Note: the PDK is modified. The flow below ran on ASAP7 with modified .lib files, in which the cells' delays, pin capacitances and power were randomly rescaled. The results are therefore not those of the original ASAP7. The other PDK files (.lef, .gds, wire RC) are unchanged.

[src/rtl/lsu_pkg.sv]
// Shared load/store unit definitions: funct3 codes, write-enable codes, FSM states.
// Pure declarations; no timing or backpressure of its own.
package lsu_pkg;

  localparam logic [2:0] F3_B  = 3'b000;
  localparam logic [2:0] F3_H  = 3'b001;
  localparam logic [2:0] F3_W  = 3'b010;
  localparam logic [2:0] F3_BU = 3'b100;
  localparam logic [2:0] F3_HU = 3'b101;

  localparam logic [3:0] WE_NONE = 4'b0000;
  localparam logic [3:0] WE_B    = 4'b0001;
  localparam logic [3:0] WE_H    = 4'b0011;
  localparam logic [3:0] WE_W    = 4'b1111;

  typedef enum logic [2:0] {
    S_IDLE,
    S_RD,
    S_WR,
    S_RMW_RD,
    S_RMW_WR,
    S_RESP
  } state_t;

  function automatic logic f3_illegal(input logic [2:0] f3);
    return (f3 == 3'b011) || (f3 == 3'b110) || (f3 == 3'b111);
  endfunction

  function automatic logic misaligned(input logic [2:0] f3, input logic [1:0] off);
    return ((f3 == F3_H || f3 == F3_HU) && off[0]) || ((f3 == F3_W) && (off != 2'b00));
  endfunction

  function automatic logic [3:0] we_code(input logic [1:0] size);
    case (size)
      2'b00:   return WE_B;
      2'b01:   return WE_H;
      default: return WE_W;
    endcase
  endfunction

endpackage

[src/rtl/lsu_align.sv]
// Combinational lane logic: load lane extract with sign/zero extension, store-lane merge.
// Zero latency; no flow control.
module lsu_align
  import lsu_pkg::*;
#(
  parameter int W = 32
) (
  input  logic [2:0]   funct3,
  input  logic [1:0]   off,
  input  logic [W-1:0] rword,
  input  logic [W-1:0] wdata,
  output logic [W-1:0] ldata,
  output logic [W-1:0] mdata
);

  logic [7:0]  byte_v;
  logic [15:0] half_v;

  always_comb begin
    byte_v = rword[{off, 3'b000} +: 8];
    half_v = rword[{off[1], 4'b0000} +: 16];

    case (funct3)
      F3_B:    ldata = {{(W-8){byte_v[7]}}, byte_v};
      F3_H:    ldata = {{(W-16){half_v[15]}}, half_v};
      F3_W:    ldata = rword;
      F3_BU:   ldata = {{(W-8){1'b0}}, byte_v};
      F3_HU:   ldata = {{(W-16){1'b0}}, half_v};
      default: ldata = '0;
    endcase

    // Read-modify-write image: the old word with only the addressed lane replaced.
    mdata = rword;
    case (funct3[1:0])
      2'b00:   mdata[{off, 3'b000} +: 8]     = wdata[7:0];
      2'b01:   mdata[{off[1], 4'b0000} +: 16] = wdata[15:0];
      default: mdata = wdata;
    endcase
  end

endmodule

[src/rtl/load_store_unit.sv]
// RV32I load/store unit in front of a word-addressed memory; RMW for offset byte/half stores.
// Latency 1 (error) / 2 (load, aligned store) / 3 (RMW); response held until resp_ready. Option: LSU_BOUNDS_CHECK_EN.
module load_store_unit
  import lsu_pkg::*;
#(
  parameter int XLEN   = 32,
  parameter int ADDR_W = 10
) (
  input  logic              clk,
  input  logic              rst,
  input  logic              req_valid,
  output logic              req_ready,
  input  logic              req_store,
  input  logic [2:0]        req_funct3,
  input  logic [XLEN-1:0]   req_addr,
  input  logic [XLEN-1:0]   req_wdata,
  output logic              resp_valid,
  input  logic              resp_ready,
  output logic [XLEN-1:0]   resp_rdata,
  output logic              resp_err,
  output logic [ADDR_W-1:0] dmem_addr,
  output logic [3:0]        we,
  output logic              re,
  output logic [31:0]       dmem_in,
  input  logic [31:0]       dmem_out
);

  localparam int BA_W = ADDR_W + 2;

  state_t            state, state_n;
  logic [2:0]        f3_q;
  logic [BA_W-1:0]   addr_q;
  logic [XLEN-1:0]   wdata_q;
  logic              err_q;
  logic              pend_q;
  logic [XLEN-1:0]   rdata_q;
  logic              req_oob;
  logic              req_err;
  logic              accept;
  logic [XLEN-1:0]   ldata;
  logic [XLEN-1:0]   mdata;

`ifdef LSU_BOUNDS_CHECK_EN
  assign req_oob = |req_addr[XLEN-1:BA_W];
`else
  logic unused_addr_hi;
  assign unused_addr_hi = |req_addr[XLEN-1:BA_W];
  assign req_oob        = 1'b0;
`endif

  assign req_err   = f3_illegal(req_funct3) || misaligned(req_funct3, req_addr[1:0]) || req_oob;
  assign req_ready = (state == S_IDLE);
  assign accept    = req_valid && req_ready;

  lsu_align #(.W(XLEN)) u_align (
    .funct3 (f3_q),
    .off    (addr_q[1:0]),
    .rword  (dmem_out),
    .wdata  (wdata_q),
    .ldata  (ldata),
    .mdata  (mdata)
  );

  always_ff @(posedge clk) begin
    if (rst) state <= S_IDLE;
    else     state <= state_n;
  end

  always_comb begin
    state_n = state;
    re      = 1'b0;
    we      = WE_NONE;
    dmem_in = '0;
    case (state)
      S_IDLE: begin
        if (req_valid) begin
          if (req_err)                    state_n = S_RESP;
          else if (!req_store)            state_n = S_RD;
          else if (req_addr[1:0] == 2'b0) state_n = S_WR;
          else                            state_n = S_RMW_RD;
        end
      end
      S_RD: begin
        re      = 1'b1;
        state_n = S_RESP;
      end
      S_WR: begin
        we      = we_code(f3_q[1:0]);
        dmem_in = wdata_q;
        state_n = S_RESP;
      end
      S_RMW_RD: begin
        re      = 1'b1;
        state_n = S_RMW_WR;
      end
      S_RMW_WR: begin
        we      = WE_W;
        dmem_in = mdata;
        state_n = S_RESP;
      end
      S_RESP: begin
        if (resp_ready) state_n = S_IDLE;
      end
      default: state_n = S_IDLE;
    endcase
  end

  // Read data is live on dmem_out only in the first RESP cycle; capture it there so
  // the response stays stable however long the core stalls.
  always_ff @(posedge clk) begin
    if (rst) begin
      f3_q    <= '0;
      addr_q  <= '0;
      wdata_q <= '0;
      err_q   <= 1'b0;
      pend_q  <= 1'b0;
      rdata_q <= '0;
    end else begin
      pend_q <= (state == S_RD);
      if (accept) begin
        f3_q    <= req_funct3;
        addr_q  <= req_addr[BA_W-1:0];
        wdata_q <= req_wdata;
        err_q   <= req_err;
        rdata_q <= '0;
      end
      if (pend_q) rdata_q <= ldata;
    end
  end

  assign dmem_addr  = addr_q[BA_W-1:2];
  assign resp_valid = (state == S_RESP);
  assign resp_err   = resp_valid && err_q;
  assign resp_rdata = !resp_valid ? '0 : (pend_q ? ldata : rdata_q);

endmodule

[config.mk]
export PLATFORM = asap7
export DESIGN_NAME = load_store_unit
export DESIGN_NICKNAME = d
export VERILOG_FILES = /design/src/rtl/lsu_pkg.sv /design/src/rtl/lsu_align.sv /design/src/rtl/load_store_unit.sv
export SDC_FILE = /design/constraint.sdc
export NUM_CORES = 1
export LEC_CHECK = 0
export ABC_AREA = 0
export BUFFER_PORTS_ARGS = -buffer_cell BUFx2_ASAP7_75t_R
export CELL_PAD_IN_SITES_DETAIL_PLACEMENT = 0
export CELL_PAD_IN_SITES_GLOBAL_PLACEMENT = 1
export CORE_MARGIN = 1
export CORE_UTILIZATION = 44
export CORNER = TC
export CTS_CLUSTER_DIAMETER = 8
export DETAILED_ROUTE_END_ITERATION = 16
export PLACE_DENSITY_LB_ADDON = 0.1
export SETUP_SLACK_MARGIN = 50.0
export SYNTH_ARGS = -nofsm -noshare
export SYNTH_HDL_FRONTEND = slang
export SYNTH_HIERARCHICAL = 1
export SYNTH_MINIMUM_KEEP_SIZE = 0
export SYNTH_SLANG_ARGS = --single-unit
export TC_NLDM_LIB_FILES = /design/modified/asap7sc7p5t_AO_RVT_TT_nldm_211120.lib /design/modified/asap7sc7p5t_INVBUF_RVT_TT_nldm_220122.lib /design/modified/asap7sc7p5t_OA_RVT_TT_nldm_211120.lib /design/modified/asap7sc7p5t_SIMPLE_RVT_TT_nldm_211120.lib /design/modified/asap7sc7p5t_SEQ_RVT_TT_nldm_220123.lib
[constraint.sdc]
# times in ps, capacitances in fF
create_clock -name clk -period 1360 [get_ports clk]
set_input_delay 204 -clock clk [delete_from_list [all_inputs] [get_ports clk]]
set_output_delay 204 -clock clk [all_outputs]
set_load 0.5 [all_outputs]
[asap7_excerpts/config.mk]
# From asap7/config.mk (excerpt)
# A value set with ?= is a default, which the design's own settings replace.
export DONT_USE_CELLS          = *x1p*_ASAP7* *xp*_ASAP7*
export DONT_USE_CELLS          += SDF* ICG*
export IO_PLACER_H             ?= M4
export IO_PLACER_V             ?= M5
export MIN_ROUTING_LAYER       ?= M2
export MIN_CLK_ROUTING_LAYER   ?= M4
export MAX_ROUTING_LAYER       ?= M7
[asap7_excerpts/tech.lef]
# From asap7/lef/asap7_tech_1x_201209.lef (excerpt)
LAYER M1
  TYPE ROUTING ;
  DIRECTION VERTICAL ;
  PITCH 0.036 ;
  WIDTH 0.018 ;
END M1
LAYER M2
  TYPE ROUTING ;
  DIRECTION HORIZONTAL ;
  WIDTH 0.018 ;
  PITCH 0.045 0.036 ;
END M2
LAYER M3
  TYPE ROUTING ;
  DIRECTION VERTICAL ;
  PITCH 0.036 ;
  WIDTH 0.018 ;
END M3
LAYER M4
  TYPE ROUTING ;
  DIRECTION HORIZONTAL ;
  PITCH 0.048 ;
  WIDTH 0.024 ;
END M4
LAYER M5
  TYPE ROUTING ;
  DIRECTION VERTICAL ;
  PITCH 0.048 ;
  WIDTH 0.024 ;
END M5
LAYER M6
  TYPE ROUTING ;
  DIRECTION HORIZONTAL ;
  PITCH 0.064 ;
  WIDTH 0.032 ;
END M6
LAYER M7
  TYPE ROUTING ;
  DIRECTION VERTICAL ;
  PITCH 0.064 ;
  WIDTH 0.032 ;
  TYPE ROUTING ;
  DIRECTION VERTICAL ;
END M7
# From asap7/lef/asap7sc7p5t_28_R_1x_220121a.lef (excerpt)
SITE asap7sc7p5t
  CLASS CORE ;
  SIZE 0.054 BY 0.270 ;
END asap7sc7p5t
[asap7_excerpts/setRC.tcl]
# From asap7/setRC.tcl (excerpt)
# Resistance in kohm and capacitance in fF, per um of wire. Final timing uses extracted values instead.
set_layer_rc -layer M2 -resistance 4.62311E-02 -capacitance 1.84542E-01
set_layer_rc -layer M3 -resistance 3.63251E-02 -capacitance 1.53955E-01
set_layer_rc -layer M4 -resistance 2.03083E-02 -capacitance 1.89434E-01
set_layer_rc -layer M5 -resistance 1.93005E-02 -capacitance 1.71593E-01
set_layer_rc -layer M6 -resistance 1.18619E-02 -capacitance 1.76146E-01
set_layer_rc -layer M7 -resistance 1.25311E-02 -capacitance 1.47030E-01
set_wire_rc -signal -resistance 3.23151E-02 -capacitance 1.73323E-01
set_wire_rc -clock -resistance 5.13971E-02 -capacitance 1.44549E-01
[asap7_excerpts/modified/cells.lib]
/* modified .lib (not the original values) */
/* An excerpt, not the whole library; the values are the modified ones that the flow read. It holds,
   for a selection of cell families, the type with the most total area after synthesis (run 1). Some
   cells of the worst setup path after synthesis (run 1) are included. Some of that path's arcs have
   their delay table, with only the index points near the path's slews and loads. Where several
   tables fit an arc's edges, the slowest sets its delay; tables that set no delay on this path are
   left out. Further tables are examples, with their first few index points only. Units and nominal
   conditions, the same in each file, are given once. Other cells, attributes and tables are
   omitted. */
/* /design/modified/asap7sc7p5t_AO_RVT_TT_nldm_211120.lib (modified) */
library (asap7sc7p5t_AO_RVT_TT_nldm_211120) {
  delay_model : table_lookup;
  capacitive_load_unit (1,ff);
  leakage_power_unit : "1pW";
  time_unit : "1ps";
  voltage_unit : "1V";
  nom_voltage : 0.7;
  lu_table_template (delay_template_7x7_x1) {
    variable_1 : input_net_transition;
    variable_2 : total_output_net_capacitance;
  }
  cell (AO21x1_ASAP7_75t_R) {
    area : 0.08748;
    leakage_power () {
      value : 59.4532;
    }
    pin (Y) {
      direction : output;
      function : "(A1 * A2) + (B)";
      max_capacitance : 46.08;
    }
    pin (A1) {
      direction : input;
      capacitance : 0.717272;
    }
    pin (A2) {
      direction : input;
      capacitance : 0.735326;
    }
    pin (B) {
      direction : input;
      capacitance : 0.736251;
    }
  }
  cell (AO21x2_ASAP7_75t_R) {
    area : 0.10206;
    pin (Y) {
      direction : output;
      function : "(A1 * A2) + (B)";
      max_capacitance : 92.16;
      timing () {
        related_pin : "A2";
        timing_sense : positive_unate;
        timing_type : combinational;
        cell_fall (delay_template_7x7_x1) {
          index_1 ("10, 20");
          index_2 ("1.44, 2.88, 5.76");
          values ( \
            "24.9563, 28.4278, 34.1788", \
            "28.0026, 31.4617, 37.1796" \
          );
        }
      }
      timing () {
        related_pin : "B";
        timing_sense : positive_unate;
        timing_type : combinational;
        when : "(!A1 * A2)";
        cell_fall (delay_template_7x7_x1) {
          index_1 ("5, 10, 20");
          index_2 ("1.44, 2.88");
          values ( \
            "25.3696, 28.8538", \
            "26.6295, 30.1124", \
            "29.1894, 32.6963" \
          );
        }
      }
    }
    pin (A1) {
      direction : input;
      capacitance : 0.717677;
    }
    pin (A2) {
      direction : input;
      capacitance : 0.737622;
    }
    pin (B) {
      direction : input;
      capacitance : 0.738455;
    }
  }
}
/* /design/modified/asap7sc7p5t_INVBUF_RVT_TT_nldm_220122.lib (modified) */
library (asap7sc7p5t_INVBUF_RVT_TT_nldm_211120) {
  lu_table_template (delay_template_7x7_x1) {
    variable_1 : input_net_transition;
    variable_2 : total_output_net_capacitance;
  }
  cell (BUFx2_ASAP7_75t_R) {
    area : 0.0729;
    leakage_power () {
      value : 68.213;
    }
    pin (Y) {
      direction : output;
      function : "A";
      max_capacitance : 92.16;
    }
    pin (A) {
      direction : input;
      capacitance : 0.507565;
    }
  }
  cell (BUFx6f_ASAP7_75t_R) {
    area : 0.1458;
    pin (Y) {
      direction : output;
      function : "A";
      max_capacitance : 184.32;
      timing () {
        related_pin : "A";
        timing_sense : positive_unate;
        timing_type : combinational;
        cell_fall (delay_template_7x7_x1) {
          index_1 ("10, 20, 40");
          index_2 ("2.88, 5.76");
          values ( \
            "24.5833, 27.7113", \
            "29.552, 32.6357", \
            "37.9104, 41.1472" \
          );
        }
      }
    }
    pin (A) {
      direction : input;
      capacitance : 1.14273;
    }
  }
  cell (INVx1_ASAP7_75t_R) {
    area : 0.04374;
    leakage_power () {
      value : 21.4867;
    }
    pin (Y) {
      direction : output;
      function : "!A";
      max_capacitance : 46.08;
      timing () {
        related_pin : "A";
        timing_sense : negative_unate;
        timing_type : combinational;
        cell_rise (delay_template_7x7_x1) {
          index_1 ("5, 10, 20");
          index_2 ("0.72, 1.44");
          values ( \
            "7.87415, 11.219", \
            "9.91727, 13.2421", \
            "13.2162, 17.4062" \
          );
        }
      }
    }
    pin (A) {
      direction : input;
      capacitance : 0.843102;
    }
  }
}
/* /design/modified/asap7sc7p5t_OA_RVT_TT_nldm_211120.lib (modified) */
library (asap7sc7p5t_OA_RVT_TT_nldm_211120) {
  lu_table_template (delay_template_7x7_x1) {
    variable_1 : input_net_transition;
    variable_2 : total_output_net_capacitance;
  }
  power_lut_template (power_template_7x7_x1) {
    variable_1 : input_transition_time;
    variable_2 : total_output_net_capacitance;
  }
  cell (OA211x2_ASAP7_75t_R) {
    area : 0.11664;
    leakage_power () {
      value : 77.6385;
    }
    pin (Y) {
      direction : output;
      function : "(A1 * B * C) + (A2 * B * C)";
      max_capacitance : 92.16;
      timing () {
        related_pin : "C";
        timing_sense : positive_unate;
        timing_type : combinational;
        when : "(A1 * A2 * B)";
        cell_fall (delay_template_7x7_x1) {
          index_1 ("10, 20");
          index_2 ("1.44, 2.88");
          values ( \
            "42.1262, 46.5718", \
            "45.8934, 50.3341" \
          );
        }
      }
      internal_power () {
        related_pin : "C";
        when : "(!A1 * A2 * B)";
        rise_power (power_template_7x7_x1) {
          index_1 ("5, 10");
          index_2 ("1.44, 2.88, 5.76");
          values ( \
            "0.105822, 0.109298, 0.113739", \
            "0.104713, 0.108267, 0.113014" \
          );
        }
      }
    }
    pin (A1) {
      direction : input;
      capacitance : 0.610115;
    }
    pin (A2) {
      direction : input;
      capacitance : 0.646135;
    }
    pin (B) {
      direction : input;
      capacitance : 0.492265;
    }
    pin (C) {
      direction : input;
      capacitance : 0.505567;
    }
  }
}
/* /design/modified/asap7sc7p5t_SIMPLE_RVT_TT_nldm_211120.lib (modified) */
library (asap7sc7p5t_SIMPLE_RVT_TT_nldm_211120) {
  lu_table_template (delay_template_7x7_x1) {
    variable_1 : input_net_transition;
    variable_2 : total_output_net_capacitance;
  }
  power_lut_template (power_template_7x7_x1) {
    variable_1 : input_transition_time;
    variable_2 : total_output_net_capacitance;
  }
  cell (AND2x2_ASAP7_75t_R) {
    area : 0.08748;
    leakage_power () {
      value : 61.4123;
    }
    pin (Y) {
      direction : output;
      function : "(A * B)";
      max_capacitance : 92.16;
      timing () {
        related_pin : "B";
        timing_sense : positive_unate;
        timing_type : combinational;
        cell_fall (delay_template_7x7_x1) {
          index_1 ("5, 10, 20");
          index_2 ("1.44, 2.88");
          values ( \
            "25.8503, 30.0589", \
            "28.1491, 32.3809", \
            "33.1466, 37.3509" \
          );
        }
      }
      internal_power () {
        related_pin : "B";
        rise_power (power_template_7x7_x1) {
          index_1 ("5, 10, 20");
          index_2 ("1.44, 2.88");
          values ( \
            "0.187354, 0.195836", \
            "0.183735, 0.192124", \
            "0.177217, 0.182085" \
          );
        }
      }
    }
    pin (A) {
      direction : input;
      capacitance : 0.478493;
    }
    pin (B) {
      direction : input;
      capacitance : 0.521059;
    }
  }
  cell (NAND2x1_ASAP7_75t_R) {
    area : 0.08748;
    leakage_power () {
      value : 31.9324;
    }
    pin (Y) {
      direction : output;
      function : "(!A) + (!B)";
      max_capacitance : 46.08;
      timing () {
        related_pin : "A";
        timing_sense : negative_unate;
        timing_type : combinational;
        cell_rise (delay_template_7x7_x1) {
          index_1 ("5, 10, 20");
          index_2 ("0.72, 1.44");
          values ( \
            "10.5846, 13.6081", \
            "12.3343, 15.4571", \
            "16.0657, 19.1296" \
          );
        }
      }
    }
    pin (A) {
      direction : input;
      capacitance : 1.18822;
    }
    pin (B) {
      direction : input;
      capacitance : 1.1884;
    }
  }
  cell (NOR2x1_ASAP7_75t_R) {
    area : 0.08748;
    leakage_power () {
      value : 53.3408;
    }
    pin (Y) {
      direction : output;
      function : "(!A * !B)";
      max_capacitance : 46.08;
      timing () {
        related_pin : "A";
        timing_sense : negative_unate;
        timing_type : combinational;
        cell_rise (delay_template_7x7_x1) {
          index_1 ("5, 10");
          index_2 ("0.72, 1.44");
          values ( \
            "14.2441, 18.55", \
            "16.5517, 20.8917" \
          );
        }
      }
    }
    pin (A) {
      direction : input;
      capacitance : 1.27173;
    }
    pin (B) {
      direction : input;
      capacitance : 1.29182;
    }
  }
  cell (OR2x2_ASAP7_75t_R) {
    area : 0.08748;
    leakage_power () {
      value : 72.0893;
    }
    pin (Y) {
      direction : output;
      function : "(A) + (B)";
      max_capacitance : 92.16;
      timing () {
        related_pin : "A";
        timing_sense : positive_unate;
        timing_type : combinational;
        cell_rise (delay_template_7x7_x1) {
          index_1 ("5, 10, 20");
          index_2 ("1.44, 2.88");
          values ( \
            "28.7828, 34.0311", \
            "31.5272, 36.8003", \
            "36.7657, 41.9707" \
          );
        }
      }
    }
    pin (A) {
      direction : input;
      capacitance : 0.699269;
    }
    pin (B) {
      direction : input;
      capacitance : 0.718654;
    }
  }
}
/* /design/modified/asap7sc7p5t_SEQ_RVT_TT_nldm_220123.lib (modified) */
library (asap7sc7p5t_SEQ_RVT_TT_nldm_220123) {
  lu_table_template (delay_template_7x7) {
    variable_1 : input_net_transition;
    variable_2 : total_output_net_capacitance;
  }
  power_lut_template (passive_power_template_7x1) {
    variable_1 : input_transition_time;
  }
  cell (DFFHQNx1_ASAP7_75t_R) {
    area : 0.2916;
    leakage_power () {
      value : 82.7053;
    }
    pin (QN) {
      direction : output;
      function : "IQN";
      max_capacitance : 46.08;
      timing () {
        related_pin : "CLK";
        timing_sense : non_unate;
        timing_type : rising_edge;
        cell_rise (delay_template_7x7) {
          index_1 ("5, 10");
          index_2 ("0.72, 1.44");
          values ( \
            "74.5481, 82.296", \
            "77.292, 85.0486" \
          );
        }
      }
    }
    pin (CLK) {
      direction : input;
      capacitance : 0.574431;
      internal_power () {
        when : "(!D * !QN)";
        fall_power (passive_power_template_7x1) {
          index_1 ("5, 10, 20");
          values ( \
            "0.464808, 0.462028, 0.45725" \
          );
        }
      }
    }
    pin (D) {
      direction : input;
      capacitance : 0.676175;
    }
    ff (IQN,IQNN) {
      clocked_on : "CLK";
      next_state : "!D";
    }
  }
}
The following results are with the modified .lib, not the original.
Use of the excerpt's cells after synthesis (run 1):

Instances and area
* DFFHQNx1: number 84, area of all instances 24.494 µm²
* OA211x2: number 73, area of all instances 8.515 µm²
* AND2x2: number 89, area of all instances 7.786 µm²
* AO21x1: number 88, area of all instances 7.698 µm²
* BUFx2: number 61, area of all instances 4.447 µm²
* OR2x2: number 50, area of all instances 4.374 µm²
* INVx1: number 92, area of all instances 4.024 µm²
* NOR2x1: number 36, area of all instances 3.149 µm²
* BUFx6f: number 8, area of all instances 1.166 µm²
* NAND2x1: number 7, area of all instances 0.612 µm²
* AO21x2: number 2, area of all instances 0.204 µm²
* other types (17): number 181, area of all instances 22.541 µm²
* total: number 771, area of all instances 89.011 µm²

Slew, load and delay along the worst setup path after synthesis (run 1):

OpenSTA, ideal clock, no wires.

* path type: input-to-output
* input arrival: 204.0 ps

Arcs
* AND2x4: timing arc A to Y, edges fall to fall, slew at the input 0.0 ps, fanout 1, output load 0.74 fF, arc delay 20.8 ps
* AO21x2: timing arc B to Y, edges fall to fall, slew at the input 8.5 ps, fanout 2, output load 1.90 fF, arc delay 27.4 ps
* BUFx6f: timing arc A to Y, edges fall to fall, slew at the input 12.9 ps, fanout 10, output load 5.52 fF, arc delay 28.9 ps
* AO21x2: timing arc A2 to Y, edges fall to fall, slew at the input 15.3 ps, fanout 7, output load 4.11 fF, arc delay 32.5 ps
* BUFx6f: timing arc A to Y, edges fall to fall, slew at the input 20.9 ps, fanout 10, output load 4.95 fF, arc delay 32.1 ps
* OA211x2: timing arc C to Y, edges fall to fall, slew at the input 14.6 ps, fanout 1, output load 0.52 fF, arc delay 41.0 ps
* AND2x2: timing arc B to Y, edges fall to fall, slew at the input 13.6 ps, fanout 2, output load 1.43 fF, arc delay 29.9 ps
* AO21x1: timing arc B to Y, edges fall to fall, slew at the input 14.1 ps, fanout 1, output load 0.52 fF, arc delay 22.3 ps
* AND2x2: timing arc B to Y, edges fall to fall, slew at the input 9.4 ps, fanout 1, output load 0.50 fF, arc delay 25.1 ps

* arrival: 463.9 ps
* required time: 1156.0 ps
* path slack: 692.1 ps

The following results are with the modified .lib, not the original.
==> flow_summary.html, run 1 <==
<table>
<tr><th>Metric</th><th>Value</th></tr>
<tr><th colspan="2">Outcome</th></tr>
<tr><td>Outcome</td><td>complete, no violations</td></tr>
<tr><th colspan="2">STA</th></tr>
<tr><td>Transition time at the pin with the least slew margin</td><td>237 ps</td></tr>
<tr><td>Tmin final</td><td>928 ps</td></tr>
<tr><td>Fmax</td><td>1080 MHz</td></tr>
<tr><td>Worst slew margin</td><td>0.258</td></tr>
<tr><td>Count of endpoints failing hold in the final timing report</td><td>0</td></tr>
<tr><td>Final cycle utilization of the critical path</td><td>0.682</td></tr>
<tr><td>Number of max-slew violations in the final report</td><td>0</td></tr>
<tr><td>Final setup slack of the worst path</td><td>432 ps</td></tr>
<tr><td>Setup repair after global routing missed its margin</td><td>false</td></tr>
<tr><td>Total Negative Setup Slacks</td><td>0 ps</td></tr>
<tr><td>Clock Skew</td><td>10.1 ps</td></tr>
<tr><td>Final setup vio count</td><td>0</td></tr>
<tr><td>Worst hold margin</td><td>95.1 ps</td></tr>
<tr><th colspan="2">Layout</th></tr>
<tr><td>Number of antenna repair diodes</td><td>0</td></tr>
<tr><td>Commonest non-fill, non-tap cells in the layout</td><td>BUFx2 (165), INVx1 (90), AND2x2 (89)</td></tr>
<tr><td>Most common cell after layout, fill and taps aside</td><td>BUFx2</td></tr>
<tr><td>Layout net count</td><td>978</td></tr>
<tr><td>Fraction of layout cells with a size suffix above 1</td><td>0.549</td></tr>
<tr><td>Area Overhead vs Synth</td><td>12.0%</td></tr>
<tr><th colspan="2">Drt</th></tr>
<tr><td>Router iterations before antenna repair</td><td>4</td></tr>
<tr><td>WL final</td><td>2.30 mm</td></tr>
<tr><td>M3 routed wirelength</td><td>1.07 mm</td></tr>
<tr><td>Violation count after the first detailed-route iteration</td><td>200</td></tr>
<tr><td>Residual DRC count</td><td>0</td></tr>
<tr><td>WL M2</td><td>895 microns</td></tr>
<tr><td>WL M4</td><td>202 microns</td></tr>
<tr><td>Routed vias/inst</td><td>7.59</td></tr>
<tr><td>Final antenna-violating net count</td><td>0</td></tr>
<tr><td>Routed wire length per instance</td><td>2.34 microns</td></tr>
<tr><td>Detailed-route via count</td><td>7460</td></tr>
<tr><th colspan="2">Synth</th></tr>
<tr><td>Number of warnings printed during yosys synthesis</td><td>33</td></tr>
<tr><td>Netlist area before placement</td><td>89.0 sq um</td></tr>
<tr><td>Top flip-flop cell by instance count after synthesis</td><td>DFFHQNx1</td></tr>
<tr><td>Fraction of synthesis flops using an asynchronous set or reset pin</td><td>0</td></tr>
<tr><td>Count of state elements after synthesis</td><td>84</td></tr>
<tr><td>Post-synth top area cell</td><td>DFFHQNx1</td></tr>
<tr><td>Average size of a mapped cell</td><td>0.115 sq um</td></tr>
<tr><td>Share of synthesized area occupied by flip-flops and latches</td><td>0.275</td></tr>
<tr><td>Synth cell types</td><td>28</td></tr>
<tr><td>Top-area cell type share of the netlist area</td><td>0.275</td></tr>
<tr><td>Net count after synthesis</td><td>875</td></tr>
<tr><td>Cell types with the largest area share after synthesis</td><td>DFFHQNx1 (28%), OA211x2 (9.6%), AND2x2 (8.7%), AO21x1 (8.6%), AO22x1 (8.1%)</td></tr>
<tr><td>Post-synthesis instance total</td><td>771</td></tr>
<tr><th colspan="2">Clocking</th></tr>
<tr><td>Clock Path Buffers</td><td>2</td></tr>
<tr><td>Clock transition at the registers of the reported paths</td><td>48 ps</td></tr>
<tr><td>Setup bufs post-CTS</td><td>0</td></tr>
<tr><td>Clock tree from TritonCTS</td><td>done</td></tr>
<tr><td>Skew-Pair Late Insertion Delay</td><td>100 ps</td></tr>
<tr><td>Clock sink count</td><td>84</td></tr>
<tr><td>Number of buffers added by the clock tree synthesis step</td><td>9</td></tr>
<tr><td>H-tree Lvls</td><td>3</td></tr>
<tr><td>Number of gates given a new drive strength after cts</td><td>0</td></tr>
<tr><td>Number of buffers inserted for hold repair after clock tree synthesis</td><td>0</td></tr>
<tr><td>Root Buffer</td><td>BUFx4</td></tr>
<tr><th colspan="2">Setup path</th></tr>
<tr><td>Data arrival, critical path</td><td>724 ps</td></tr>
<tr><td>Worst path bufs/invs</td><td>4</td></tr>
<tr><td>Req. time, crit path</td><td>1156 ps</td></tr>
<tr><td>Maximum fanout along the worst path</td><td>45</td></tr>
<tr><td>Max stage delay on crit path</td><td>95 ps</td></tr>
<tr><td>Critical setup path kind</td><td>reg2out</td></tr>
<tr><td>Startpoint types</td><td>flop</td></tr>
<tr><td>Worst-path cell chain</td><td>INVx1, BUFx3, INVx2, AO21x2, AO22x2, AO222x2, AND2x2, AO21x1, AND2x2, BUFx2</td></tr>
<tr><td>Worst Setup End Kind</td><td>output pin</td></tr>
<tr><td>Slowest-stage cell, CP</td><td>INVx2</td></tr>
<tr><td>Critical Path Most Common Cell</td><td>AND2x2</td></tr>
<tr><td>Largest delay contributor family on the critical path</td><td>buffers and inverters</td></tr>
<tr><th colspan="2">Floorplanning</th></tr>
<tr><td>Core area</td><td>199 sq um</td></tr>
<tr><td>Std cell rows</td><td>52</td></tr>
<tr><td>Die span in x</td><td>16.2 microns</td></tr>
<tr><td>Initial core utilization</td><td>0.448</td></tr>
<tr><td>Total Die Area</td><td>263 sq um</td></tr>
<tr><td>DIE HEIGHT</td><td>16.2 microns</td></tr>
<tr><td>I/O pin count</td><td>186</td></tr>
<tr><th colspan="2">Global routing</th></tr>
<tr><td>Overall overflow remaining after global route</td><td>0</td></tr>
<tr><td>Maximum number of pins on one net before global-route repair</td><td>49</td></tr>
<tr><td>Number of global-route vias before repair</td><td>7008</td></tr>
<tr><td>Combined global-route utilization of all metal layers</td><td>0.103</td></tr>
<tr><td>Wire length of the first global-routing pass</td><td>3.52 mm</td></tr>
<tr><th colspan="2">Flow run</th></tr>
<tr><td>Max-cap violations</td><td>0</td></tr>
<tr><th colspan="2">Place</th></tr>
<tr><td>Number of buffer cells added on primary ports</td><td>165</td></tr>
<tr><td>Routability congestion estimate</td><td>0.617</td></tr>
<tr><td>Worst slack at placement</td><td>563 ps</td></tr>
<tr><td>Half-perimeter wire length after detailed placement</td><td>1.71 mm</td></tr>
<tr><th colspan="2">Pwr</th></tr>
<tr><td>Total power density per cell area</td><td>2320 mW/mm^2</td></tr>
<tr><td>Lkg Pwr</td><td>0.0433 uW</td></tr>
<tr><td>Tot Pwr</td><td>232 uW</td></tr>
<tr><td>Worst ir drop on vdd</td><td>0.822 mV</td></tr>
<tr><th colspan="2">Min path</th></tr>
<tr><td>Hold crit path type</td><td>reg2reg</td></tr>
</table>
-- stage by stage --
step                       util  area (sq um)  cells
final                     0.502          99.7    983
after global routing      0.502          99.7    983
after global placement    0.491          97.6    967
after detailed placement  0.491          97.6    967
after floorplan               -          89.0    771
after CTS                 0.502          99.7    983
-- worst register-to-register path: stages, from the launching register on --
cell and delay [ps]:
DFFHQNx2 199, INVx1 171, OR2x2 85, BUFx3 101, NOR2x1 75, OA21x2 40
-- flip-flops by register name (all words and copies together) (netlist names) --
register  count
rdata_q      32
wdata_q      32
addr_q       12
f3_q          3
state         3
err_q         1
pend_q        1
-- area by class of cell --
type                            instances  area, sq um
Fill cell                            1133         98.9
Multi-Input combinational cell        511         53.0
Sequential cell                        84         24.5
Timing Repair Buffer                  175         12.9
Inverter                               93         4.11
Tap cell                              104         3.03
Clock buffer                           10         1.36
Clock inverter                          6        0.802
-- final timing paths --
check        cells after the start      start       endpoint  slack (ps)
max reg2reg                      5     pend_q     rdata_q[2]         692
max                             10  addr_q[1]  resp_rdata[9]         432
min                              1      err_q          err_q          95
min reg2reg                      1      err_q          err_q          95
-- power by group --
group	internal (uW)	switching (uW)	leakage, uW
logic	41.6	62.6	0.0354
clock network	17.5	34.3	0.00120
registers	69.7	5.72	0.00677
-- routing by layer --
layer,track usage,part of all wire,vias up
M7,0,0,-
M6,0,0,0
M5,0.0392,0.056,0
M4,0.0314,0.088,139
M3,0.204,0.47,484
M2,0.229,0.39,3924
M1,-,-,2913
-- cells by family after synthesis --
group	synth area share
compound gates	0.393
flops	0.275
simple gates	0.202
buf+inv	0.129
-- Yosys cell counts, types with 8 or more instances --
cell type,number
AND2x2,89
AND3x1,17
AO21x1,88
AO222x2,24
AO22x1,55
AO32x1,16
BUFx2,61
BUFx3,9
BUFx6f,8
DFFHQNx1,84
INVx1,92
NOR2x1,36
OA211x2,73
OA21x2,45
OR2x2,50
Power figures use the tool's default switching activity.
==> run 2, diff against run 1 <==
--- a/config.mk
+++ b/config.mk
@@ -5,12 +5,12 @@
 export SDC_FILE = /design/constraint.sdc
 export NUM_CORES = 1
 export LEC_CHECK = 0
-export ABC_AREA = 0
+export ABC_AREA = 1
 export BUFFER_PORTS_ARGS = -buffer_cell BUFx2_ASAP7_75t_R
 export CELL_PAD_IN_SITES_DETAIL_PLACEMENT = 0
 export CELL_PAD_IN_SITES_GLOBAL_PLACEMENT = 1
 export CORE_MARGIN = 1
-export CORE_UTILIZATION = 44
+export CORE_UTILIZATION = 38
 export CORNER = TC
 export CTS_CLUSTER_DIAMETER = 8
 export DETAILED_ROUTE_END_ITERATION = 16
==> constraint.sdc (replaced) <==
# times in ps, capacitances in fF
create_clock -name clk -period 820 [get_ports clk]
set_input_delay 123 -clock clk [delete_from_list [all_inputs] [get_ports clk]]
set_output_delay 123 -clock clk [all_outputs]
set_load 0.5 [all_outputs]
The following results are with the modified .lib, not the original.
==> run 2 against run 1 <==
  * Sequential power grew 120%
  * Sequential cell count is the same
  * Largest power group unchanged
  * Cell area grew 17%
  * Non-clock buffer count grew 18
  * Critical path depth grew 1
  * Utilization shrank 7.6 points
  * Clock skew shrank 3.0 ps
  * Total power grew to 3.1 times the previous value
==> flow_summary.html, run 2 <==
<table>
<tr><th>Metric</th><th>Value</th></tr>
<tr><th colspan="2">Outcome</th></tr>
<tr><td>Outcome</td><td>complete, no violations</td></tr>
<tr><th colspan="2">Global routing</th></tr>
<tr><td>Overall overflow remaining after global route</td><td>0</td></tr>
<tr><td>Number of global-route vias before repair</td><td>7544</td></tr>
<tr><td>Wire length of the first global-routing pass</td><td>4.12 mm</td></tr>
<tr><td>Combined global-route utilization of all metal layers</td><td>0.0946</td></tr>
<tr><td>Maximum number of pins on one net before global-route repair</td><td>75</td></tr>
<tr><th colspan="2">Min path</th></tr>
<tr><td>Hold Crit Start</td><td>req_addr[8]</td></tr>
<tr><td>Hold crit path type</td><td>in2reg</td></tr>
<tr><th colspan="2">Clocking</th></tr>
<tr><td>Clock tree from TritonCTS</td><td>done</td></tr>
<tr><td>Clock transition at the registers of the reported paths</td><td>49 ps</td></tr>
<tr><td>Skew-Pair Late Insertion Delay</td><td>98 ps</td></tr>
<tr><td>Clock Path Buffers</td><td>2</td></tr>
<tr><td>Number of buffers added by the clock tree synthesis step</td><td>9</td></tr>
<tr><td>H-tree Lvls</td><td>3</td></tr>
<tr><td>Number of buffers inserted for hold repair after clock tree synthesis</td><td>0</td></tr>
<tr><td>Clock sink count</td><td>84</td></tr>
<tr><td>Root Buffer</td><td>BUFx4</td></tr>
<tr><th colspan="2">STA</th></tr>
<tr><td>Number of max-slew violations in the final report</td><td>0</td></tr>
<tr><td>Count of endpoints failing hold in the final timing report</td><td>0</td></tr>
<tr><td>Tmin final</td><td>738 ps</td></tr>
<tr><td>Worst hold margin</td><td>35.5 ps</td></tr>
<tr><td>Total Negative Setup Slacks</td><td>0 ps</td></tr>
<tr><td>Final cycle utilization of the critical path</td><td>0.900</td></tr>
<tr><td>Transition time at the pin with the least slew margin</td><td>265 ps</td></tr>
<tr><td>Clock Skew</td><td>7.13 ps</td></tr>
<tr><td>Worst slew margin</td><td>0.171</td></tr>
<tr><td>Setup repair after global routing missed its margin</td><td>false</td></tr>
<tr><td>Fmax</td><td>1350 MHz</td></tr>
<tr><td>Final setup vio count</td><td>0</td></tr>
<tr><th colspan="2">Setup path</th></tr>
<tr><td>Req. time, crit path</td><td>697 ps</td></tr>
<tr><td>Critical path launch point</td><td>f3_q[0]</td></tr>
<tr><td>Data arrival, critical path</td><td>615 ps</td></tr>
<tr><td>Maximum fanout along the worst path</td><td>18</td></tr>
<tr><td>Startpoint of the worst-slack reg-to-reg timing path</td><td>state[1]</td></tr>
<tr><td>Startpoint types</td><td>flop</td></tr>
<tr><td>Worst Setup End Kind</td><td>output pin</td></tr>
<tr><td>Critical setup path kind</td><td>reg2out</td></tr>
<tr><th colspan="2">Synth</th></tr>
<tr><td>Most frequent cell after synthesis</td><td>NAND2x1</td></tr>
<tr><td>Synth cell types</td><td>30</td></tr>
<tr><td>Average size of a mapped cell</td><td>0.111 sq um</td></tr>
<tr><td>Top flip-flop cell by instance count after synthesis</td><td>DFFHQNx1</td></tr>
<tr><td>Share of synthesized area occupied by flip-flops and latches</td><td>0.231</td></tr>
<tr><td>Post-synth top area cell</td><td>DFFHQNx1</td></tr>
<tr><td>Post-synthesis instance total</td><td>957</td></tr>
<tr><td>Net count after synthesis</td><td>1061</td></tr>
<tr><td>Fraction of synthesis flops using an asynchronous set or reset pin</td><td>0</td></tr>
<tr><td>Netlist area before placement</td><td>106 sq um</td></tr>
<tr><td>Leading cell types by count after synthesis</td><td>NAND2x1 (197), INVx1 (151), OAI21x1 (116)</td></tr>
<tr><td>Top-area cell type share of the netlist area</td><td>0.231</td></tr>
<tr><td>Cell types with the largest area share after synthesis</td><td>DFFHQNx1 (23%), NAND2x1 (16%), OAI21x1 (13%), AOI21x1 (9.3%), INVx1 (6.2%)</td></tr>
<tr><td>Count of state elements after synthesis</td><td>84</td></tr>
<tr><td>Number of warnings printed during yosys synthesis</td><td>33</td></tr>
<tr><th colspan="2">Drt</th></tr>
<tr><td>Detailed-route via count</td><td>8309</td></tr>
<tr><td>WL final</td><td>2.77 mm</td></tr>
<tr><td>Final antenna-violating net count</td><td>0</td></tr>
<tr><td>Routed vias/inst</td><td>6.99</td></tr>
<tr><td>Router iterations before antenna repair</td><td>4</td></tr>
<tr><td>Residual DRC count</td><td>0</td></tr>
<tr><td>Routed wire length per instance</td><td>2.33 microns</td></tr>
<tr><td>Violation count after the first detailed-route iteration</td><td>144</td></tr>
<tr><th colspan="2">Pwr</th></tr>
<tr><td>Lkg Pwr</td><td>0.0465 uW</td></tr>
<tr><td>Total power density per cell area</td><td>6140 mW/mm^2</td></tr>
<tr><td>Worst ir drop on vdd</td><td>2.45 mV</td></tr>
<tr><td>Tot Pwr</td><td>720 uW</td></tr>
<tr><th colspan="2">Floorplanning</th></tr>
<tr><td>Initial core utilization</td><td>0.387</td></tr>
<tr><td>Std cell rows</td><td>61</td></tr>
<tr><td>Total Die Area</td><td>350 sq um</td></tr>
<tr><td>I/O pin count</td><td>186</td></tr>
<tr><td>DIE HEIGHT</td><td>18.7 microns</td></tr>
<tr><td>Core area</td><td>275 sq um</td></tr>
<tr><td>Die span in x</td><td>18.7 microns</td></tr>
<tr><th colspan="2">Place</th></tr>
<tr><td>Number of buffer cells added on primary ports</td><td>165</td></tr>
<tr><td>Routability congestion estimate</td><td>0.576</td></tr>
<tr><td>Half-perimeter wire length after detailed placement</td><td>2.10 mm</td></tr>
<tr><th colspan="2">Layout</th></tr>
<tr><td>Fraction of layout cells with a size suffix above 1</td><td>0.291</td></tr>
<tr><td>Area Overhead vs Synth</td><td>10.3%</td></tr>
<tr><td>Area of the multi-input gates</td><td>64.8 sq um</td></tr>
<tr><td>Largest regs</td><td>rdata_q (32), wdata_q (32), addr_q (12)</td></tr>
<tr><td>Most common cell after layout, fill and taps aside</td><td>NAND2x1</td></tr>
<tr><td>Area taken by flip-flops and latches</td><td>24.5 sq um</td></tr>
<tr><td>Commonest non-fill, non-tap cells in the layout</td><td>NAND2x1 (196), BUFx2 (165), INVx1 (144)</td></tr>
<tr><td>Number of antenna repair diodes</td><td>0</td></tr>
<tr><td>Layout net count</td><td>1166</td></tr>
<tr><td>Layout fillers</td><td>1666</td></tr>
<tr><th colspan="2">Flow run</th></tr>
<tr><td>Max-cap violations</td><td>0</td></tr>
</table>
-- run 2: cell count changes in the layout (fill, tap and decap cells not counted), sizes merged, moves of 48 or more --
| cell | previous run | this run |
|---|---|---|
| AND2 | 90 | 32 |
| NAND2 | 7 | 201 |
| INV | 98 | 163 |
| OR2 | 50 | 2 |
| AOI21 | 0 | 85 |
| AO22 | 56 | 0 |
| OAI21 | 0 | 116 |
-- run 2: kinds of logic after synthesis --
group / after synthesis / share of synthesized area
compound gates: 364 / 0.389
buf+inv: 256 / 0.160
flops: 84 / 0.231
simple gates: 253 / 0.220
-- run 2: area by class of cell --
class,count,share of cell area
well taps,122,0.0304
repair buffers,193,0.131
inverters,157,0.0616
flip-flops and latches,84,0.209
clock buffers,9,0.00784
clock inverters,7,0.00747
multi-input cells,617,0.553
-- run 2: metal layers --
metal  vias to the layer above  share of wire  global-route usage  wire length, microns
M7                           -              0                   0                     0
M6                           0         0.0025             0.00232                     7
M5                           2          0.040              0.0264                   112
M4                          92          0.092              0.0362                   255
M3                         408           0.43               0.169                  1200
M2                        4480           0.43               0.232                  1190
M1                        3327              -                   -                     -
-- run 2: worst paths after layout --
| path | depth (start not counted) | to | slack [ps] |
|---|---|---|---|
| worst max-delay path | 11 | resp_rdata[21] | 82 |
| worst min-delay path | 3 | addr_q[8] | 36 |
| worst max register to register | 6 | addr_q[4] | 247 |
| worst min register to register | 1 | err_q | 82 |
-- run 2: critical path, cell delays in order (launching register included) --
cell	delay, ps
DFFHQNx1	109
INVx1	57
INVx2	43
NAND3x1	33
INVx3	47
BUFx12f	58
AOI22x1	26
NAND2x1	15
NAND2x1	23
OAI21x1	24
AND2x2	41
BUFx2	30
-- run 2: where the power goes --
part           internal (uW)  leakage [uW]  switching [uW]
logic                    132        0.0389             339
registers                138       0.00676            30.4
clock network           20.0      0.000876            60.2
total                    290        0.0465             429
-- run 2: what timing repair did --
action | CTS | global route
cloned | 0 | 1
endpoints found under the hold margin | 0 | 0
setup endpoints to repair | 21 | 28
gates resized for setup | 4 | 5
pin swaps | 1 | 1
setup buffers | 4 | 2
-- run 2: through the flow --
stage                     cells   util  setup slack [ps]  area, sq um
after floorplan             957      -               272          106
after global placement     1165  0.415               139          114
after detailed placement   1166  0.416               135          114
after CTS                  1186  0.425              53.8          117
after global routing       1189  0.426              55.9          117
final                      1189  0.426              81.8          117
==> run 3, diff against run 2 <==
--- a/config.mk
+++ b/config.mk
@@ -6,14 +6,14 @@
 export NUM_CORES = 1
 export LEC_CHECK = 0
 export ABC_AREA = 1
-export BUFFER_PORTS_ARGS = -buffer_cell BUFx2_ASAP7_75t_R
 export CELL_PAD_IN_SITES_DETAIL_PLACEMENT = 0
 export CELL_PAD_IN_SITES_GLOBAL_PLACEMENT = 1
 export CORE_MARGIN = 1
-export CORE_UTILIZATION = 38
+export CORE_UTILIZATION = 30
 export CORNER = TC
 export CTS_CLUSTER_DIAMETER = 8
 export DETAILED_ROUTE_END_ITERATION = 16
+export DONT_BUFFER_PORTS = 1
 export PLACE_DENSITY_LB_ADDON = 0.1
 export SETUP_SLACK_MARGIN = 50.0
 export SYNTH_ARGS = -nofsm -noshare
The following results are with the modified .lib, not the original.
==> run 3 against run 2 <==
  * Combinational power down 4.7%
  * Non-clock buffer count down 122
  * Clock power down 1%
  * Die area up 24%
  * Routed wire length up 9.2%
  * Largest cell class unchanged
  * Setup slack worse by 12 ps
  * Critical path type unchanged
  * Total power down 4.0%
  * Global-route usage down 0.99 points
  * Cell area down 7.7%
==> flow_summary.html, run 3 (synthesis results as in run 2) <==
<table>
<tr><th>Metric</th><th>Value</th></tr>
<tr><th colspan="2">Outcome</th></tr>
<tr><td>Outcome</td><td>complete, no violations</td></tr>
<tr><th colspan="2">Clocking</th></tr>
<tr><td>Skew-Pair Late Insertion Delay</td><td>104 ps</td></tr>
<tr><td>Clock Path Buffers</td><td>2</td></tr>
<tr><td>Clock transition at the registers of the reported paths</td><td>46 ps</td></tr>
<tr><td>H-tree Lvls</td><td>3</td></tr>
<tr><td>Root Buffer</td><td>BUFx4</td></tr>
<tr><td>Clock tree from TritonCTS</td><td>done</td></tr>
<tr><td>Clock sink count</td><td>84</td></tr>
<tr><td>Number of buffers added by the clock tree synthesis step</td><td>9</td></tr>
<tr><th colspan="2">Setup path</th></tr>
<tr><td>Data arrival, critical path</td><td>627 ps</td></tr>
<tr><td>Critical Path Most Common Cell</td><td>INVx2</td></tr>
<tr><td>Maximum fanout along the worst path</td><td>23</td></tr>
<tr><td>Worst-path cell chain</td><td>INVx2, INVx2, NAND2x1, INVx2, BUFx3, AOI22x1, NAND2x1, AO32x1</td></tr>
<tr><td>Critical setup path kind</td><td>reg2out</td></tr>
<tr><td>Reg-to-reg critical path endpoint</td><td>wdata_q[30]</td></tr>
<tr><td>Req. time, crit path</td><td>697 ps</td></tr>
<tr><td>Startpoint types</td><td>flop</td></tr>
<tr><td>Worst Setup End Kind</td><td>output pin</td></tr>
<tr><td>Startpoint of the worst-slack reg-to-reg timing path</td><td>state[1]</td></tr>
<tr><td>Max stage delay on crit path</td><td>132 ps</td></tr>
<tr><td>Slowest-stage cell, CP</td><td>DFFHQNx2</td></tr>
<tr><td>Slack of the worst reg-to-reg path</td><td>261 ps</td></tr>
<tr><td>Count of cells along the worst register-to-register path</td><td>6</td></tr>
<tr><th colspan="2">Min path</th></tr>
<tr><td>Instance count along the most critical hold path</td><td>2</td></tr>
<tr><td>Hold Crit Start</td><td>req_wdata[5]</td></tr>
<tr><td>Hold crit path type</td><td>in2reg</td></tr>
<tr><td>Destination of the worst hold path</td><td>wdata_q[5]</td></tr>
<tr><th colspan="2">Layout</th></tr>
<tr><td>Most common cell after layout, fill and taps aside</td><td>NAND2x1</td></tr>
<tr><td>Fraction of layout cells with a size suffix above 1</td><td>0.197</td></tr>
<tr><td>Number of antenna repair diodes</td><td>0</td></tr>
<tr><td>Finished Layout Cells</td><td>1083</td></tr>
<tr><td>Commonest non-fill, non-tap cells in the layout</td><td>NAND2x1 (197), INVx1 (145), OAI21x1 (116)</td></tr>
<tr><td>Largest regs</td><td>rdata_q (32), wdata_q (32), addr_q (12)</td></tr>
<tr><td>Final core occ</td><td>0.310</td></tr>
<tr><td>Layout net count</td><td>1044</td></tr>
<tr><td>Area Overhead vs Synth</td><td>1.83%</td></tr>
<tr><th colspan="2">Global routing</th></tr>
<tr><td>Wire length of the first global-routing pass</td><td>4.40 mm</td></tr>
<tr><td>Maximum number of pins on one net before global-route repair</td><td>47</td></tr>
<tr><td>Combined global-route utilization of all metal layers</td><td>0.0846</td></tr>
<tr><td>Overall overflow remaining after global route</td><td>0</td></tr>
<tr><td>Number of global-route vias before repair</td><td>7166</td></tr>
<tr><th colspan="2">STA</th></tr>
<tr><td>Clock Skew</td><td>8.33 ps</td></tr>
<tr><td>Tmin final</td><td>750 ps</td></tr>
<tr><td>Worst hold margin</td><td>9.32 ps</td></tr>
<tr><td>Final cycle utilization of the critical path</td><td>0.914</td></tr>
<tr><td>Setup repair after global routing missed its margin</td><td>true</td></tr>
<tr><td>Number of max-slew violations in the final report</td><td>0</td></tr>
<tr><td>Total Negative Setup Slacks</td><td>0 ps</td></tr>
<tr><td>Count of endpoints failing hold in the final timing report</td><td>0</td></tr>
<tr><td>Transition time at the pin with the least slew margin</td><td>240 ps</td></tr>
<tr><td>Fmax</td><td>1330 MHz</td></tr>
<tr><td>Final setup vio count</td><td>0</td></tr>
<tr><td>Worst slew margin</td><td>0.251</td></tr>
<tr><th colspan="2">Drt</th></tr>
<tr><td>Routed vias/inst</td><td>7.21</td></tr>
<tr><td>Detailed-route via count</td><td>7806</td></tr>
<tr><td>WL final</td><td>3.03 mm</td></tr>
<tr><td>Router iterations before antenna repair</td><td>4</td></tr>
<tr><td>Residual DRC count</td><td>0</td></tr>
<tr><td>Final antenna-violating net count</td><td>0</td></tr>
<tr><td>Violation count after the first detailed-route iteration</td><td>153</td></tr>
<tr><td>Routed wire length per instance</td><td>2.79 microns</td></tr>
<tr><th colspan="2">Floorplanning</th></tr>
<tr><td>I/O pin count</td><td>186</td></tr>
<tr><td>DIE HEIGHT</td><td>20.8 microns</td></tr>
<tr><td>Core area</td><td>349 sq um</td></tr>
<tr><td>Total Die Area</td><td>433 sq um</td></tr>
<tr><td>Die span in x</td><td>20.8 microns</td></tr>
<tr><td>Initial core utilization</td><td>0.304</td></tr>
<tr><td>Std cell rows</td><td>69</td></tr>
<tr><th colspan="2">Place</th></tr>
<tr><td>Number of buffer cells added on primary ports</td><td>0</td></tr>
<tr><td>Routability congestion estimate</td><td>0.560</td></tr>
<tr><td>Number of placed instances, taps included</td><td>1021</td></tr>
<tr><td>Half-perimeter wire length after detailed placement</td><td>2.35 mm</td></tr>
<tr><th colspan="2">Pwr</th></tr>
<tr><td>Total power density per cell area</td><td>6390 mW/mm^2</td></tr>
<tr><td>Worst ir drop on vdd</td><td>1.39 mV</td></tr>
<tr><td>Lkg Pwr</td><td>0.0399 uW</td></tr>
<tr><th colspan="2">Flow run</th></tr>
<tr><td>Max-cap violations</td><td>0</td></tr>
</table>
## run 3: worst max path at each step
stage                          end  startpoint  slack (ps)
global placement    resp_rdata[11]   addr_q[0]         138
finish                 dmem_in[12]     f3_q[1]          70
CTS                 resp_rdata[30]   addr_q[1]          51
global route           dmem_in[12]     f3_q[1]          40
detailed placement  resp_rdata[11]   addr_q[0]         137
floorplan            resp_rdata[4]     f3_q[0]         272
## run 3: critical path, delay by kind of cell (launching register included)
family          cells  cell delay, ps
buf+inv             4             259
flops               1             132
compound gates      2              57
simple gates        2              52
## run 3: per-layer routing
metal	wire length [microns]	track usage
M6	0	0
M4	247	0.0356
M7	0	0
M5	183	0.0397
M3	1280	0.145
M2	1310	0.199
## run 3: cell type report
cell class | instances | area [sq um]
clock buffer | 10 | 1.12
clock inverter | 6 | 0.525
fill | 1877 | 241
inverter | 157 | 7.19
multi-input combinational | 617 | 64.7
sequential | 84 | 24.5
tap | 138 | 4.02
timing repair buffer | 71 | 6.09
## run 3: repair_timing
action,in CTS,in global routing
setup buffers,1,1
gates resized for setup,0,4
gates cloned,0,0
endpoints found under the hold margin,31,17
pin swaps,1,0
setup endpoints to repair,12,30
hold buffers,28,16
## run 3: stage by stage
stage / power (uW) / area, sq um / worst slack [ps]
6_report: 691 / 108 / 70.3
5_1_grt: 728 / 108 / 39.8
4_1_cts: 698 / 107 / 50.7
3_5_place_dp: 617 / 103 / 137
3_3_place_gp: 617 / 103 / 138
2_1_floorplan: 591 / 106 / 272
## run 3: report_power, final
| group | leakage [uW] | switching, uW | internal (uW) |
|---|---|---|---|
| Clock | 0.000948 | 56.2 | 22.9 |
| Combinational | 0.0322 | 334 | 115 |
| Sequential | 0.00676 | 25.7 | 138 |
